===== src/rtl/count_seq_monitor_pkg.sv =====
// count_seq_monitor_pkg: shared state encoding, default widths and count limit
//   for the counter-sequence monitor. No ports.
package count_seq_monitor_pkg;
    typedef enum logic [1:0] {
        IDLE    = 2'd0,
        ACQUIRE = 2'd1,
        LOCKED  = 2'd2,
        FAULT   = 2'd3
    } state_t;
    localparam int DEF_WIDTH    = 4;
    localparam int DEF_WRAP_W   = 8;
    localparam int DEF_ERR_W    = 4;
    localparam int DEF_LOCK_CNT = 2;
    localparam int CNT_MAX      = 2 ** DEF_WIDTH - 1;
endpackage


===== src/rtl/count_seq_monitor_if.sv =====
// count_seq_monitor_if: bundle between a count source and the sequence monitor.
//   master drives count_in/count_valid/clear_fault and observes the status;
//   slave (the monitor) samples the inputs and drives locked/fault/seq_err/
//   wrap_pulse/wrap_count/err_count.
interface count_seq_monitor_if
    import count_seq_monitor_pkg::*;
#(
    parameter int WIDTH  = DEF_WIDTH,
    parameter int WRAP_W = DEF_WRAP_W,
    parameter int ERR_W  = DEF_ERR_W
);
    logic [WIDTH-1:0]  count_in;
    logic              count_valid;
    logic              clear_fault;
    logic              locked;
    logic              fault;
    logic              seq_err;
    logic              wrap_pulse;
    logic [WRAP_W-1:0] wrap_count;
    logic [ERR_W-1:0]  err_count;
    modport master (
        output count_in, count_valid, clear_fault,
        input  locked, fault, seq_err, wrap_pulse, wrap_count, err_count
    );
    modport slave (
        input  count_in, count_valid, clear_fault,
        output locked, fault, seq_err, wrap_pulse, wrap_count, err_count
    );
endinterface


===== src/rtl/count_seq_monitor_sat_counter.sv =====
// sat_counter: saturating event tally; clr wins over inc.
//   clock, reset : clock and sync active-high reset
//   i_inc        : count one event (ignored once all-ones)
//   i_clr        : synchronous clear
//   o_cnt        : current tally
module sat_counter #(
    parameter int W = 8
) (
    input  logic         clock,
    input  logic         reset,
    input  logic         i_inc,
    input  logic         i_clr,
    output logic [W-1:0] o_cnt
);
    logic [W-1:0] r_cnt;
    always_ff @(posedge clock) begin
        if (reset) r_cnt <= '0;
        else       r_cnt <= i_clr ? '0 : (i_inc && !(&r_cnt)) ? r_cnt + 1'b1 : r_cnt;
    end
    assign o_cnt = r_cnt;
endmodule


===== src/rtl/count_seq_monitor.sv =====
// count_seq_monitor: checks that a sampled count advances by +1 modulo 2^WIDTH.
//   clock, reset : clock and sync active-high reset
//   bus (slave)  : count_in/count_valid/clear_fault in;
//                  locked/fault/seq_err/wrap_pulse/wrap_count/err_count out
module count_seq_monitor
    import count_seq_monitor_pkg::*;
#(
    parameter int WIDTH    = DEF_WIDTH,
    parameter int WRAP_W   = DEF_WRAP_W,
    parameter int ERR_W    = DEF_ERR_W,
    parameter int LOCK_CNT = DEF_LOCK_CNT
) (
    input logic clock,
    input logic reset,
    count_seq_monitor_if.slave bus
);
    localparam int SW = $clog2(LOCK_CNT + 1);
    state_t           r_state;
    logic [WIDTH-1:0] r_prev;
    logic [SW-1:0]    r_streak;
    logic             r_locked, r_fault, r_seq_err, r_wrap;
    logic             w_match, w_err, w_wrap;
    assign w_match = bus.count_in == WIDTH'(r_prev + 1'b1);
    // clear_fault suppresses any error report in its cycle
    assign w_err  = bus.count_valid && !bus.clear_fault && !w_match &&
                    (r_state == LOCKED || r_state == FAULT);
    assign w_wrap = bus.count_valid && r_state == LOCKED && w_match && (&r_prev);
    always_ff @(posedge clock) begin
        if (reset) begin
            r_state   <= IDLE;
            r_prev    <= '0;
            r_streak  <= '0;
            r_locked  <= 1'b0;
            r_fault   <= 1'b0;
            r_seq_err <= 1'b0;
            r_wrap    <= 1'b0;
        end else begin
            r_seq_err <= w_err;
            r_wrap    <= w_wrap;
            if (bus.count_valid) r_prev <= bus.count_in;
            if (bus.clear_fault && r_state == FAULT) begin
                r_state  <= ACQUIRE;
                r_fault  <= 1'b0;
                r_streak <= '0;
            end else if (bus.count_valid) begin
                case (r_state)
                    IDLE: begin
                        r_state  <= ACQUIRE;
                        r_streak <= '0;
                    end
                    ACQUIRE: begin
                        if (!w_match) r_streak <= '0;
                        else if (r_streak == SW'(LOCK_CNT - 1)) begin
                            r_state  <= LOCKED;
                            r_locked <= 1'b1;
                            r_streak <= '0;
                        end else r_streak <= r_streak + 1'b1;
                    end
                    LOCKED: begin
                        if (!w_match) begin
                            r_state  <= FAULT;
                            r_locked <= 1'b0;
                            r_fault  <= 1'b1;
                        end
                    end
                    FAULT: ;
                endcase
            end
        end
    end
    assign bus.locked     = r_locked;
    assign bus.fault      = r_fault;
    assign bus.seq_err    = r_seq_err;
    assign bus.wrap_pulse = r_wrap;
    sat_counter #(.W(WRAP_W)) u_wrap_cnt (
        .clock (clock),
        .reset (reset),
        .i_inc (w_wrap),
        .i_clr (1'b0),
        .o_cnt (bus.wrap_count)
    );
    sat_counter #(.W(ERR_W)) u_err_cnt (
        .clock (clock),
        .reset (reset),
        .i_inc (w_err),
        .i_clr (bus.clear_fault),
        .o_cnt (bus.err_count)
    );
endmodule


===== src/flat_wrapper.sv =====
// flat-port wrapper written by rule: the top's interface ports become plain ports
module count_seq_monitor_flat import count_seq_monitor_pkg::*;
#(
    parameter int WIDTH    = DEF_WIDTH,
    parameter int WRAP_W   = DEF_WRAP_W,
    parameter int ERR_W    = DEF_ERR_W,
    parameter int LOCK_CNT = DEF_LOCK_CNT
)
  (clock, reset, bus_count_in, bus_count_valid, bus_clear_fault, bus_locked, bus_fault, bus_seq_err, bus_wrap_pulse, bus_wrap_count, bus_err_count);
  count_seq_monitor_if #(.WIDTH(WIDTH), .WRAP_W(WRAP_W), .ERR_W(ERR_W)) bus_i ();
  input logic clock;
  input logic reset;
  input wire logic [$bits(bus_i.count_in)-1:0] bus_count_in;
  input wire logic [$bits(bus_i.count_valid)-1:0] bus_count_valid;
  input wire logic [$bits(bus_i.clear_fault)-1:0] bus_clear_fault;
  output wire logic [$bits(bus_i.locked)-1:0] bus_locked;
  output wire logic [$bits(bus_i.fault)-1:0] bus_fault;
  output wire logic [$bits(bus_i.seq_err)-1:0] bus_seq_err;
  output wire logic [$bits(bus_i.wrap_pulse)-1:0] bus_wrap_pulse;
  output wire logic [$bits(bus_i.wrap_count)-1:0] bus_wrap_count;
  output wire logic [$bits(bus_i.err_count)-1:0] bus_err_count;
  assign bus_i.count_in = bus_count_in;
  assign bus_i.count_valid = bus_count_valid;
  assign bus_i.clear_fault = bus_clear_fault;
  assign bus_locked = bus_i.locked;
  assign bus_fault = bus_i.fault;
  assign bus_seq_err = bus_i.seq_err;
  assign bus_wrap_pulse = bus_i.wrap_pulse;
  assign bus_wrap_count = bus_i.wrap_count;
  assign bus_err_count = bus_i.err_count;
  count_seq_monitor #(.WIDTH(WIDTH), .WRAP_W(WRAP_W), .ERR_W(ERR_W), .LOCK_CNT(LOCK_CNT)) u_core (.clock(clock), .reset(reset), .bus(bus_i));
endmodule

===== config.mk =====
export PLATFORM = asap7
export DESIGN_NAME = count_seq_monitor_flat
export DESIGN_NICKNAME = d
export VERILOG_FILES = /design/src/rtl/count_seq_monitor_pkg.sv /design/src/rtl/count_seq_monitor_if.sv /design/src/rtl/count_seq_monitor_sat_counter.sv /design/src/rtl/count_seq_monitor.sv /design/src/flat_wrapper.sv
export SDC_FILE = /design/constraint.sdc
export NUM_CORES = 1
export LEC_CHECK = 0
export BUFFER_PORTS_ARGS = -buffer_cell BUFx4_ASAP7_75t_R
export CORE_MARGIN = 1.2
export CORE_UTILIZATION = 56
export CORNER = TC
export CTS_CLUSTER_SIZE = 30
export DETAILED_ROUTE_END_ITERATION = 7
export PLACE_DENSITY = 0.86
export SLEW_MARGIN = 15
export SYNTH_ARGS = -nofsm -noshare
export SYNTH_HDL_FRONTEND = slang
export SYNTH_SLANG_ARGS = --single-unit

===== constraint.sdc =====
# times in ps, capacitances in fF
create_clock -name clock -period 320 [get_ports clock]
set_input_delay 48 -clock clock [delete_from_list [all_inputs] [get_ports clock]]
set_output_delay 48 -clock clock [all_outputs]
set_load 2 [all_outputs]

===== asap7_excerpts/config.mk =====
# Some lines of asap7/config.mk
# The design's config.mk overrides what is set with ?=.
export DONT_USE_CELLS          = *x1p*_ASAP7* *xp*_ASAP7*
export DONT_USE_CELLS          += SDF* ICG*
export IO_PLACER_H             ?= M4
export IO_PLACER_V             ?= M5
export MIN_ROUTING_LAYER       ?= M2
export MIN_CLK_ROUTING_LAYER   ?= M4
export MAX_ROUTING_LAYER       ?= M7

===== asap7_excerpts/tech.lef =====
# Some lines of asap7/lef/asap7_tech_1x_201209.lef
LAYER M2
  TYPE ROUTING ;
  DIRECTION HORIZONTAL ;
  WIDTH 0.018 ;
  PITCH 0.045 0.036 ;
END M2
LAYER M3
  TYPE ROUTING ;
  DIRECTION VERTICAL ;
  PITCH 0.036 ;
  WIDTH 0.018 ;
END M3
LAYER M4
  TYPE ROUTING ;
  DIRECTION HORIZONTAL ;
  PITCH 0.048 ;
  WIDTH 0.024 ;
END M4
LAYER M5
  TYPE ROUTING ;
  DIRECTION VERTICAL ;
  PITCH 0.048 ;
  WIDTH 0.024 ;
END M5
LAYER M6
  TYPE ROUTING ;
  DIRECTION HORIZONTAL ;
  PITCH 0.064 ;
  WIDTH 0.032 ;
END M6
LAYER M7
  TYPE ROUTING ;
  DIRECTION VERTICAL ;
  PITCH 0.064 ;
  WIDTH 0.032 ;
  TYPE ROUTING ;
  DIRECTION VERTICAL ;
END M7
# Some lines of asap7/lef/asap7sc7p5t_28_R_1x_220121a.lef
SITE asap7sc7p5t
  CLASS CORE ;
  SIZE 0.054 BY 0.270 ;
END asap7sc7p5t

===== asap7_excerpts/setRC.tcl =====
# Some lines of asap7/setRC.tcl
# kohm/um and fF/um, for estimates until the routed wires are extracted.
set_layer_rc -layer M2 -resistance 4.62311E-02 -capacitance 1.84542E-01
set_layer_rc -layer M3 -resistance 3.63251E-02 -capacitance 1.53955E-01
set_layer_rc -layer M4 -resistance 2.03083E-02 -capacitance 1.89434E-01
set_layer_rc -layer M5 -resistance 1.93005E-02 -capacitance 1.71593E-01
set_layer_rc -layer M6 -resistance 1.18619E-02 -capacitance 1.76146E-01
set_layer_rc -layer M7 -resistance 1.25311E-02 -capacitance 1.47030E-01
set_wire_rc -signal -resistance 3.23151E-02 -capacitance 1.73323E-01
set_wire_rc -clock -resistance 5.13971E-02 -capacitance 1.44549E-01

===== asap7_excerpts/cells.lib =====
/* Excerpt of the cell library that the flow read, with its values unchanged. Cells: for some kinds
   of gate, the type with the most total area after synthesis. It also covers part of the worst
   setup path after synthesis. Some of that path's arcs have their delay table, with only the index
   points near the path's slews and loads. Of an arc's conditions, only those that set its delay on
   the path are kept. The other tables are samples, cut to their first index points. Units and
   nominal conditions, the same in each file, are given once. Everything else is left out. */
/* asap7/lib/NLDM/asap7sc7p5t_AO_RVT_TT_nldm_211120.lib.gz */
library (asap7sc7p5t_AO_RVT_TT_nldm_211120) {
  delay_model : table_lookup;
  capacitive_load_unit (1,ff);
  leakage_power_unit : "1pW";
  time_unit : "1ps";
  voltage_unit : "1V";
  nom_temperature : 25;
  nom_voltage : 0.7;
  operating_conditions (PVT_0P7V_25C) {
    process : 1;
    temperature : 25;
    voltage : 0.7;
  }
  lu_table_template (delay_template_7x7_x1) {
    variable_1 : input_net_transition;
    variable_2 : total_output_net_capacitance;
  }
  cell (AO33x2_ASAP7_75t_R) {
    area : 0.1458;
    pin (Y) {
      direction : output;
      function : "(A1 * A2 * A3) + (B1 * B2 * B3)";
      max_capacitance : 92.16;
      timing () {
        related_pin : "A1";
        timing_sense : positive_unate;
        timing_type : combinational;
        when : "(A2 * A3 * B1 * B2 * !B3)";
        cell_fall (delay_template_7x7_x1) {
          index_1 ("5, 10");
          index_2 ("1.44, 2.88");
          values ( \
            "38.785, 42.9768", \
            "40.1815, 44.3612" \
          );
        }
      }
    }
    pin (A1) {
      direction : input;
      capacitance : 0.492687;
    }
    pin (A2) {
      direction : input;
      capacitance : 0.428966;
    }
    pin (A3) {
      direction : input;
      capacitance : 0.462165;
    }
    pin (B1) {
      direction : input;
      capacitance : 0.525446;
    }
    pin (B2) {
      direction : input;
      capacitance : 0.467888;
    }
    pin (B3) {
      direction : input;
      capacitance : 0.489034;
    }
  }
}
/* asap7/lib/NLDM/asap7sc7p5t_INVBUF_RVT_TT_nldm_220122.lib.gz */
library (asap7sc7p5t_INVBUF_RVT_TT_nldm_211120) {
  lu_table_template (delay_template_7x7_x1) {
    variable_1 : input_net_transition;
    variable_2 : total_output_net_capacitance;
  }
  cell (BUFx3_ASAP7_75t_R) {
    area : 0.08748;
    pin (Y) {
      direction : output;
      function : "A";
      max_capacitance : 92.16;
      timing () {
        related_pin : "A";
        timing_sense : positive_unate;
        timing_type : combinational;
        cell_fall (delay_template_7x7_x1) {
          index_1 ("10, 20, 40");
          index_2 ("5.76, 11.52");
          values ( \
            "24.3236, 30.9962", \
            "27.9728, 34.4761", \
            "34.4179, 41.1153" \
          );
        }
      }
    }
    pin (A) {
      direction : input;
      capacitance : 0.62959;
    }
  }
  cell (INVx1_ASAP7_75t_R) {
    area : 0.04374;
    leakage_power () {
      value : 51.1588;
    }
    pin (Y) {
      direction : output;
      function : "!A";
      max_capacitance : 46.08;
    }
    pin (A) {
      direction : input;
      capacitance : 0.619928;
    }
  }
}
/* asap7/lib/NLDM/asap7sc7p5t_OA_RVT_TT_nldm_211120.lib.gz */
library (asap7sc7p5t_OA_RVT_TT_nldm_211120) {
  power_lut_template (power_template_7x7_x1) {
    variable_1 : input_transition_time;
    variable_2 : total_output_net_capacitance;
  }
  cell (OA211x2_ASAP7_75t_R) {
    area : 0.11664;
    leakage_power () {
      value : 158.446;
    }
    pin (Y) {
      direction : output;
      function : "(A1 * B * C) + (A2 * B * C)";
      max_capacitance : 92.16;
      internal_power () {
        related_pin : "C";
        when : "(!A1 * A2 * B)";
        rise_power (power_template_7x7_x1) {
          index_1 ("5, 10, 20");
          index_2 ("1.44, 2.88");
          values ( \
            "0.182451, 0.188444", \
            "0.18054, 0.186668", \
            "0.179179, 0.184837" \
          );
        }
      }
    }
    pin (A1) {
      direction : input;
      capacitance : 0.488092;
    }
    pin (A2) {
      direction : input;
      capacitance : 0.516908;
    }
    pin (B) {
      direction : input;
      capacitance : 0.393812;
    }
    pin (C) {
      direction : input;
      capacitance : 0.404454;
    }
  }
}
/* asap7/lib/NLDM/asap7sc7p5t_SEQ_RVT_TT_nldm_220123.lib */
library (asap7sc7p5t_SEQ_RVT_TT_nldm_220123) {
  lu_table_template (delay_template_7x7) {
    variable_1 : input_net_transition;
    variable_2 : total_output_net_capacitance;
  }
  power_lut_template (passive_power_template_7x1) {
    variable_1 : input_transition_time;
  }
  cell (DFFHQNx1_ASAP7_75t_R) {
    area : 0.2916;
    leakage_power () {
      value : 229.737;
    }
    pin (QN) {
      direction : output;
      function : "IQN";
      max_capacitance : 46.08;
      timing () {
        related_pin : "CLK";
        timing_sense : non_unate;
        timing_type : rising_edge;
        cell_fall (delay_template_7x7) {
          index_1 ("5, 10");
          index_2 ("0.72, 1.44");
          values ( \
            "45.3965, 50.6291", \
            "47.1353, 52.3665" \
          );
        }
      }
    }
    pin (CLK) {
      direction : input;
      capacitance : 0.474736;
      internal_power () {
        when : "(!D * !QN)";
        fall_power (passive_power_template_7x1) {
          index_1 ("5, 10");
          values ( \
            "0.573837, 0.570405" \
          );
        }
      }
    }
    pin (D) {
      direction : input;
      capacitance : 0.558822;
    }
    ff (IQN,IQNN) {
      clocked_on : "CLK";
      next_state : "!D";
    }
  }
}
/* asap7/lib/NLDM/asap7sc7p5t_SIMPLE_RVT_TT_nldm_211120.lib.gz */
library (asap7sc7p5t_SIMPLE_RVT_TT_nldm_211120) {
  lu_table_template (delay_template_7x7_x1) {
    variable_1 : input_net_transition;
    variable_2 : total_output_net_capacitance;
  }
  cell (NAND2x1_ASAP7_75t_R) {
    area : 0.08748;
    pin (Y) {
      direction : output;
      function : "(!A) + (!B)";
      max_capacitance : 46.08;
      timing () {
        related_pin : "B";
        timing_sense : negative_unate;
        timing_type : combinational;
        cell_rise (delay_template_7x7_x1) {
          index_1 ("10, 20");
          index_2 ("0.72, 1.44");
          values ( \
            "10.162, 13.1686", \
            "13.3084, 16.7799" \
          );
        }
      }
    }
    pin (A) {
      direction : input;
      capacitance : 0.990183;
    }
    pin (B) {
      direction : input;
      capacitance : 0.990331;
    }
  }
  cell (OR3x1_ASAP7_75t_R) {
    area : 0.08748;
    leakage_power () {
      value : 98.7865;
    }
    pin (Y) {
      direction : output;
      function : "(A) + (B) + (C)";
      max_capacitance : 46.08;
    }
    pin (A) {
      direction : input;
      capacitance : 0.591509;
    }
    pin (B) {
      direction : input;
      capacitance : 0.553062;
    }
    pin (C) {
      direction : input;
      capacitance : 0.553348;
    }
  }
  cell (OR4x1_ASAP7_75t_R) {
    area : 0.10206;
    pin (Y) {
      direction : output;
      function : "(A) + (B) + (C) + (D)";
      max_capacitance : 46.08;
      timing () {
        related_pin : "C";
        timing_sense : positive_unate;
        timing_type : combinational;
        cell_fall (delay_template_7x7_x1) {
          index_1 ("20, 40");
          index_2 ("0.72, 1.44, 2.88");
          values ( \
            "39.0437, 43.1296, 49.7185", \
            "42.902, 46.9748, 53.553" \
          );
        }
      }
    }
    pin (A) {
      direction : input;
      capacitance : 0.596175;
    }
    pin (B) {
      direction : input;
      capacitance : 0.551855;
    }
    pin (C) {
      direction : input;
      capacitance : 0.547777;
    }
    pin (D) {
      direction : input;
      capacitance : 0.567232;
    }
  }
}

Word level (Yosys, flattened, before mapping)
Cells that the tools add are included.

Add/subtract/negate cells: 4. Equality and inequality tests: 11. Muxes and demuxes: 13. Bitwise logic cells: 2. Reductions and logical operators: 30.

Operator list (count): $mux 2 (5); $reduce_and 5->1 (2); $logic_and 1x1->1 (9); $add 4x1->4 const B (2); $add 8x1->8 const B (1); $reduce_and 4->1 (2); $reduce_and 8->1 (1); $ne 3x1->1 const B (2); $pmux 2 s3 (1); $reduce_and 6->1 (1); $reduce_bool 2->1 (3); $mux 1 (5); $eq 2x1->1 const B (2); $eq 2x2->1 const B (2); $eq 4x4->1 (1); $logic_not 1->1 (4); $ne 2x1->1 const B (2); $pmux 2 s2 (1); $reduce_bool 4->1 (1); $reduce_or 2->1 (2); $ne 3x3->1 const B (1); $reduce_and 3->1 (1); $reduce_bool 3->1 (1); $add 2x1->2 const B (1); 6 further kinds (7).

Register bits: 24. Bits of input ports: 8. Output and inout bits: 16. Logic and storage cells: 70.

Logic depth before layout (Yosys ltp)
Depth in word-level cells: 6. Gate-level depth with buffers: 7. Gate-level depth less buffers: 5.

Hierarchy
From an unflattened synthesis, not the netlist that was laid out.

Cells, all modules: 146. Area total of the unflattened synthesis: 18.385 sq um.

Modules (own cells, without submodules): count_seq_monitor (instances 1, cells an instance 77, area an instance 9.579 sq um, sequential area each 3.499 sq um); sat_counter (u_core.u_wrap_cnt) (instances 1, cells an instance 48, area an instance 5.905 sq um, sequential area each 2.333 sq um); sat_counter (u_core.u_err_cnt) (instances 1, cells an instance 21, area an instance 2.901 sq um, sequential area each 1.166 sq um).

Least setup slack after synthesis
OpenSTA, ideal clock, no wires.

Path kind: reg-to-reg. From: register u_core.r_prev[1]. To: register u_core.u_wrap_cnt.r_cnt[1] (netlist: u_core.u_wrap_cnt.o_cnt[1]). Setup time: 20.5 ps. Arrival: 266.0 ps. Data required time: 299.5 ps. Setup slack: 33.4 ps. Stages on the path, launching flop included: 8. Path buffers: 2. Period minus slack after synthesis: 286.6 ps. Path through: DFFHQNx1 > BUFx6f > OR4x1 > AO21x1 > AO33x2 > BUFx3 > OR4x1 > NAND2x1.

Word-level cells in the longest chain between the ends: 5. Elaborated cells between the ends (all ways): 6.

Ends and longest elaborated chain: start: declaration (line count_seq_monitor.sv:19) `logic [WIDTH-1:0] r_prev;`; start signal: assignment (line count_seq_monitor.sv:40) `if (bus.count_valid) r_prev <= bus.count_in;`; $add 4x1->4 (line count_seq_monitor.sv:23) `assign w_match = bus.count_in == WIDTH'(r_prev + 1'b1);`; $eq 4x4->1 (line count_seq_monitor.sv:23); $logic_and 1x1->1 (line count_seq_monitor.sv:27) `assign w_wrap = bus.count_valid && r_state == LOCKED && w_match && (&r_prev);`; $logic_and 1x1->1 (*) (line count_seq_monitor.sv:27); $logic_and 1x1->1 (*) (line count_seq_monitor_sat_counter.sv:18) `else r_cnt <= i_clr ? '0 : (i_inc && !(&r_cnt)) ? r_cnt + 1'b1 : r_cnt;`; end signal: assignment (line count_seq_monitor_sat_counter.sv:18); end: declaration (line count_seq_monitor_sat_counter.sv:15) `logic [W-1:0] r_cnt;`.

Every way passes the cells marked *; elsewhere a longest branch is shown, timed or not. A chain may end at the register's enable or synchronous reset.

Final worst setup path
Ends and elaborated chain as after synthesis.

Use of the excerpt's cells after synthesis
Cells by type: DFFHQNx1 (count 24, total area 6.998 sq um); OA211x2 (count 14, total area 1.633 sq um); INVx1 (count 26, total area 1.137 sq um); OR3x1 (count 13, total area 1.137 sq um); OR4x1 (count 9, total area 0.919 sq um); NAND2x1 (count 9, total area 0.787 sq um); BUFx3 (count 2, total area 0.175 sq um); AO33x2 (count 1, total area 0.146 sq um); other types (19) (count 62, total area 7.057 sq um); all cells (count 160, total area 19.989 sq um).

Cell delays on the worst setup path before layout
OpenSTA, ideal clock, no wires.

Path kind: reg-to-reg. Launch clock arrival: 0.0 ps.

Arc by arc: DFFHQNx1 (timing arc CLK -> QN, edges rise -> fall, input slew 0.0 ps, fanout 1, load 1.20 fF, cell delay 47.2 ps); BUFx6f (timing arc A -> Y, edges fall -> fall, input slew 22.9 ps, fanout 9, load 7.46 fF, cell delay 25.5 ps); OR4x1 (timing arc D -> Y, edges fall -> fall, input slew 13.4 ps, fanout 2, load 1.70 fF, cell delay 43.6 ps); AO21x1 (timing arc B -> Y, edges fall -> fall, input slew 21.0 ps, fanout 1, load 0.49 fF, cell delay 23.9 ps); AO33x2 (timing arc A1 -> Y, edges fall -> fall, input slew 8.5 ps, fanout 5, load 2.72 fF, cell delay 43.5 ps); BUFx3 (timing arc A -> Y, edges fall -> fall, input slew 20.0 ps, fanout 10, load 7.72 fF, cell delay 30.2 ps); OR4x1 (timing arc C -> Y, edges fall -> fall, input slew 21.8 ps, fanout 1, load 0.99 fF, cell delay 40.9 ps); NAND2x1 (timing arc B -> Y, edges fall -> rise, input slew 16.0 ps, fanout 1, load 0.56 fF, cell delay 11.3 ps).

Arrival: 266.0 ps. Data required time: 299.5 ps. Setup slack: 33.4 ps.

==> impl_metrics.py <==
metrics = {
    "synthesis": {
        "synth_common_cells": "INVx1 (26), DFFHQNx1 (24), OA211x2 (14)",
        "syn-mean-instance-area_um2": 0.125,
        "synthTopCellsByArea": "DFFHQNx1 (35%), OA211x2 (8.2%), INVx1 (5.7%)",
        "synth_area_leader_cell": "DFFHQNx1",
        "syn_nets": 168,
        "syn_inst": 160,
        "synthesis.area_um2": 20.0,
        "async_flop_share": 0,
        "yosysSeqAreaShare": 0.350,
        "synth-seq-cells": 24,
        "synth_cell_types": 27,
        "yosysTopAreaCellShare": 0.350,
        "ys_warn_count": 1,
        "ys.flop_type": "DFFHQNx1",
        "synth_most_common_cell": "INVx1",
    },
    "clocking": {
        "cts_buffer_depth": 2,
        "cts_inserted_buffers": 3,
        "h-tree-depth": 1,
        "hold_buffers": 0,
        "cts-root-buf": "BUFx2",
        "clock_latency_ps": 51,
        "cts_sinks": 24,
        "tritoncts": "built",
        "cts.clk_slew.worst_paths_ps": 44,
    },
    "worst_setup_path": {
        "crit_path_end_kind": "register",
        "worstPathArrival_ps": 352,
        "crit_path_start_kind": "register",
        "crit_type": "reg2reg",
        "cp_max_fo": 13,
        "cp.required_ps": 361,
    },
    "power_and_ir_drop": {
        "p_leak_nw": 22.3,
        "power_density_nw_per_um2": 6550,
        "vdd_drop_max_mv": 4.45,
        "total_power_mw": 0.157,
    },
    "detailed_routing": {
        "m3_wirelength_um": 196,
        "drc": 0,
        "vias_per_cell": 6.76,
        "drt-m2-wl_um": 143,
        "num_vias": 1575,
        "wl_per_cell_um": 1.65,
        "dr.pass1.iters": 4,
        "finalWirelength_um": 384,
        "dr_wl_m4_um": 33,
        "ant_nets": 0,
        "drt_iter0_markers": 17,
    },
    "sta": {
        "min_period_ps": 310,
        "finalHoldViolCount": 0,
        "setup_viol_count_final": 0,
        "timing.hold.ws_ps": 11.4,
        "max_freq_mhz": 3220,
        "tightest_slew_ps": 77.7,
        "slew_viol_final": 0,
        "max_slew_margin": 0.757,
        "fin_crit_sh": 0.969,
        "skew_ps": 5.47,
    },
    "final_layout": {
        "diodes": 0,
        "final_nets": 200,
        "final_util": 0.718,
        "drive_above_1_share": 0.382,
        "final_design_area_no_fill_um2": 24.0,
        "syn2layout_area_growth_pct": 19.8,
    },
    "floorplan": {
        "die_x_um": 8.37,
        "core_um2": 33.4,
        "fp-row-count": 21,
        "ios": 24,
        "initial_core_util": 0.599,
        "die_area_um2": 70.1,
        "die_height_um": 8.37,
    },
    "global_route": {
        "track_usage": 0.0687,
        "grt_pass1_wl_um": 634,
        "grt_max_degree": 15,
        "grt_pass1_vias": 1433,
        "grt_overflow_total": 0,
    },
    "place": {
        "gp_congestion": 0.500,
        "dp_hpwl_um": 285,
        "port_buffers": 23,
        "postPlaceCellArea_um2": 22.9,
    },
    "flow_run": {
        "drv_cap": 0,
    },
    "min_path": {
        "hold_path.class": "in2reg",
    },
    "outcome": {
        "status": "finished, final reports clean",
    },
}
==> layout make-up <==
class                      instances  area, µm²
timing repair buffer              35       3.38
tap                               42       1.22
clock inverter                     1     0.0729
sequential                        24       7.04
inverter                          27       1.20
multi-input combinational        101       10.8
fill                             176       9.42
clock buffer                       3      0.219
==> worst paths after layout <==
path / slack, ps / to / cells after the start / start
setup reg to reg: 10 / u_core.u_wrap_cnt.o_cnt[1]$_SDFFE_PP0P_ / 7 / u_core.r_prev[1]$_SDFFE_PP0P_
setup / recovery: 10 / u_core.u_wrap_cnt.o_cnt[1]$_SDFFE_PP0P_ / 7 / u_core.r_prev[1]$_SDFFE_PP0P_
hold / removal: 11 / u_core.bus.locked$_SDFFE_PP0P_ / 2 / reset
hold reg to reg: 58 / u_core.u_wrap_cnt.o_cnt[7]$_SDFFE_PP0P_ / 1 / u_core.u_wrap_cnt.o_cnt[7]$_SDFFE_PP0P_
==> kinds of logic after synthesis <==
group                     Yosys count  synth area share
xor gates and xnor gates            3            0.0241
AOI/OAI and AO/OA                  36             0.216
DFF                                24             0.350
buffers and inverters              35             0.109
and+or+nand+nor                    62             0.301
==> routing by layer <==
metal / up-vias / global-route usage / share of wire
M7: - / 0 / 0
M6: 0 / 0 / 0
M5: 0 / 0.0199 / 0.029
M4: 14 / 0.0180 / 0.086
M3: 93 / 0.139 / 0.51
M2: 840 / 0.157 / 0.37
M1: 628 / - / -
==> report_power, final <==
part	leakage [nW]	internal, mW	switching, mW	total, mW
clock network	0.281	0.0111	0.0286	0.0397
logic	16.6	0.0125	0.0126	0.0251
registers	5.45	0.0895	0.00241	0.0920
total	22.3	0.113	0.0436	0.157
==> worst max-delay path, cell delays in order (launching register included) <==
cell	delay (ps)
DFFHQNx2	74
BUFx2	32
NOR3x1	19
OR3x1	33
AO33x2	49
BUFx3	35
OR4x1	44
NAND2x1	13
==> cells in the final DEF, fill, tap and decap left out, types with 7 or more instances in the layout <==
cell      instances
BUFx3            11
BUFx4            23
INVx1            26
OR4x1             9
AND3x1            7
DFFHQNx1         21
NAND2x1           9
OR3x1            13
NOR2x1            7
OA211x2          14
==> state kept, by name, summed over array words and instances (netlist names) <==
signal,flops
u_core.u_err_cnt.o_cnt,4
u_core.r_prev,4
u_core.r_state,2
u_core.r_streak,2
u_core.bus.wrap_pulse,1
u_core.bus.seq_err,1
u_core.u_wrap_cnt.o_cnt,8
u_core.bus.locked,1
u_core.bus.fault,1
==> metrics by stage <==
step / instances / TNS (ps) / worst slack [ps]
3_5_place_dp: 221 / 0 / 3.36
2_1_floorplan: 160 / 0 / 33.4
6_report: 233 / 0 / 9.92
5_1_grt: 233 / -0.00408 / -0.00408
3_3_place_gp: 221 / 0 / 10.4
4_1_cts: 225 / 0 / 3.45
==> repair_timing <==
item	CTS	global route
setup buffers	0	8
hold endpoints to repair	0	0
gates resized for setup	0	3
endpoints found under the setup margin	0	1
Power figures use the tool's default switching activity.
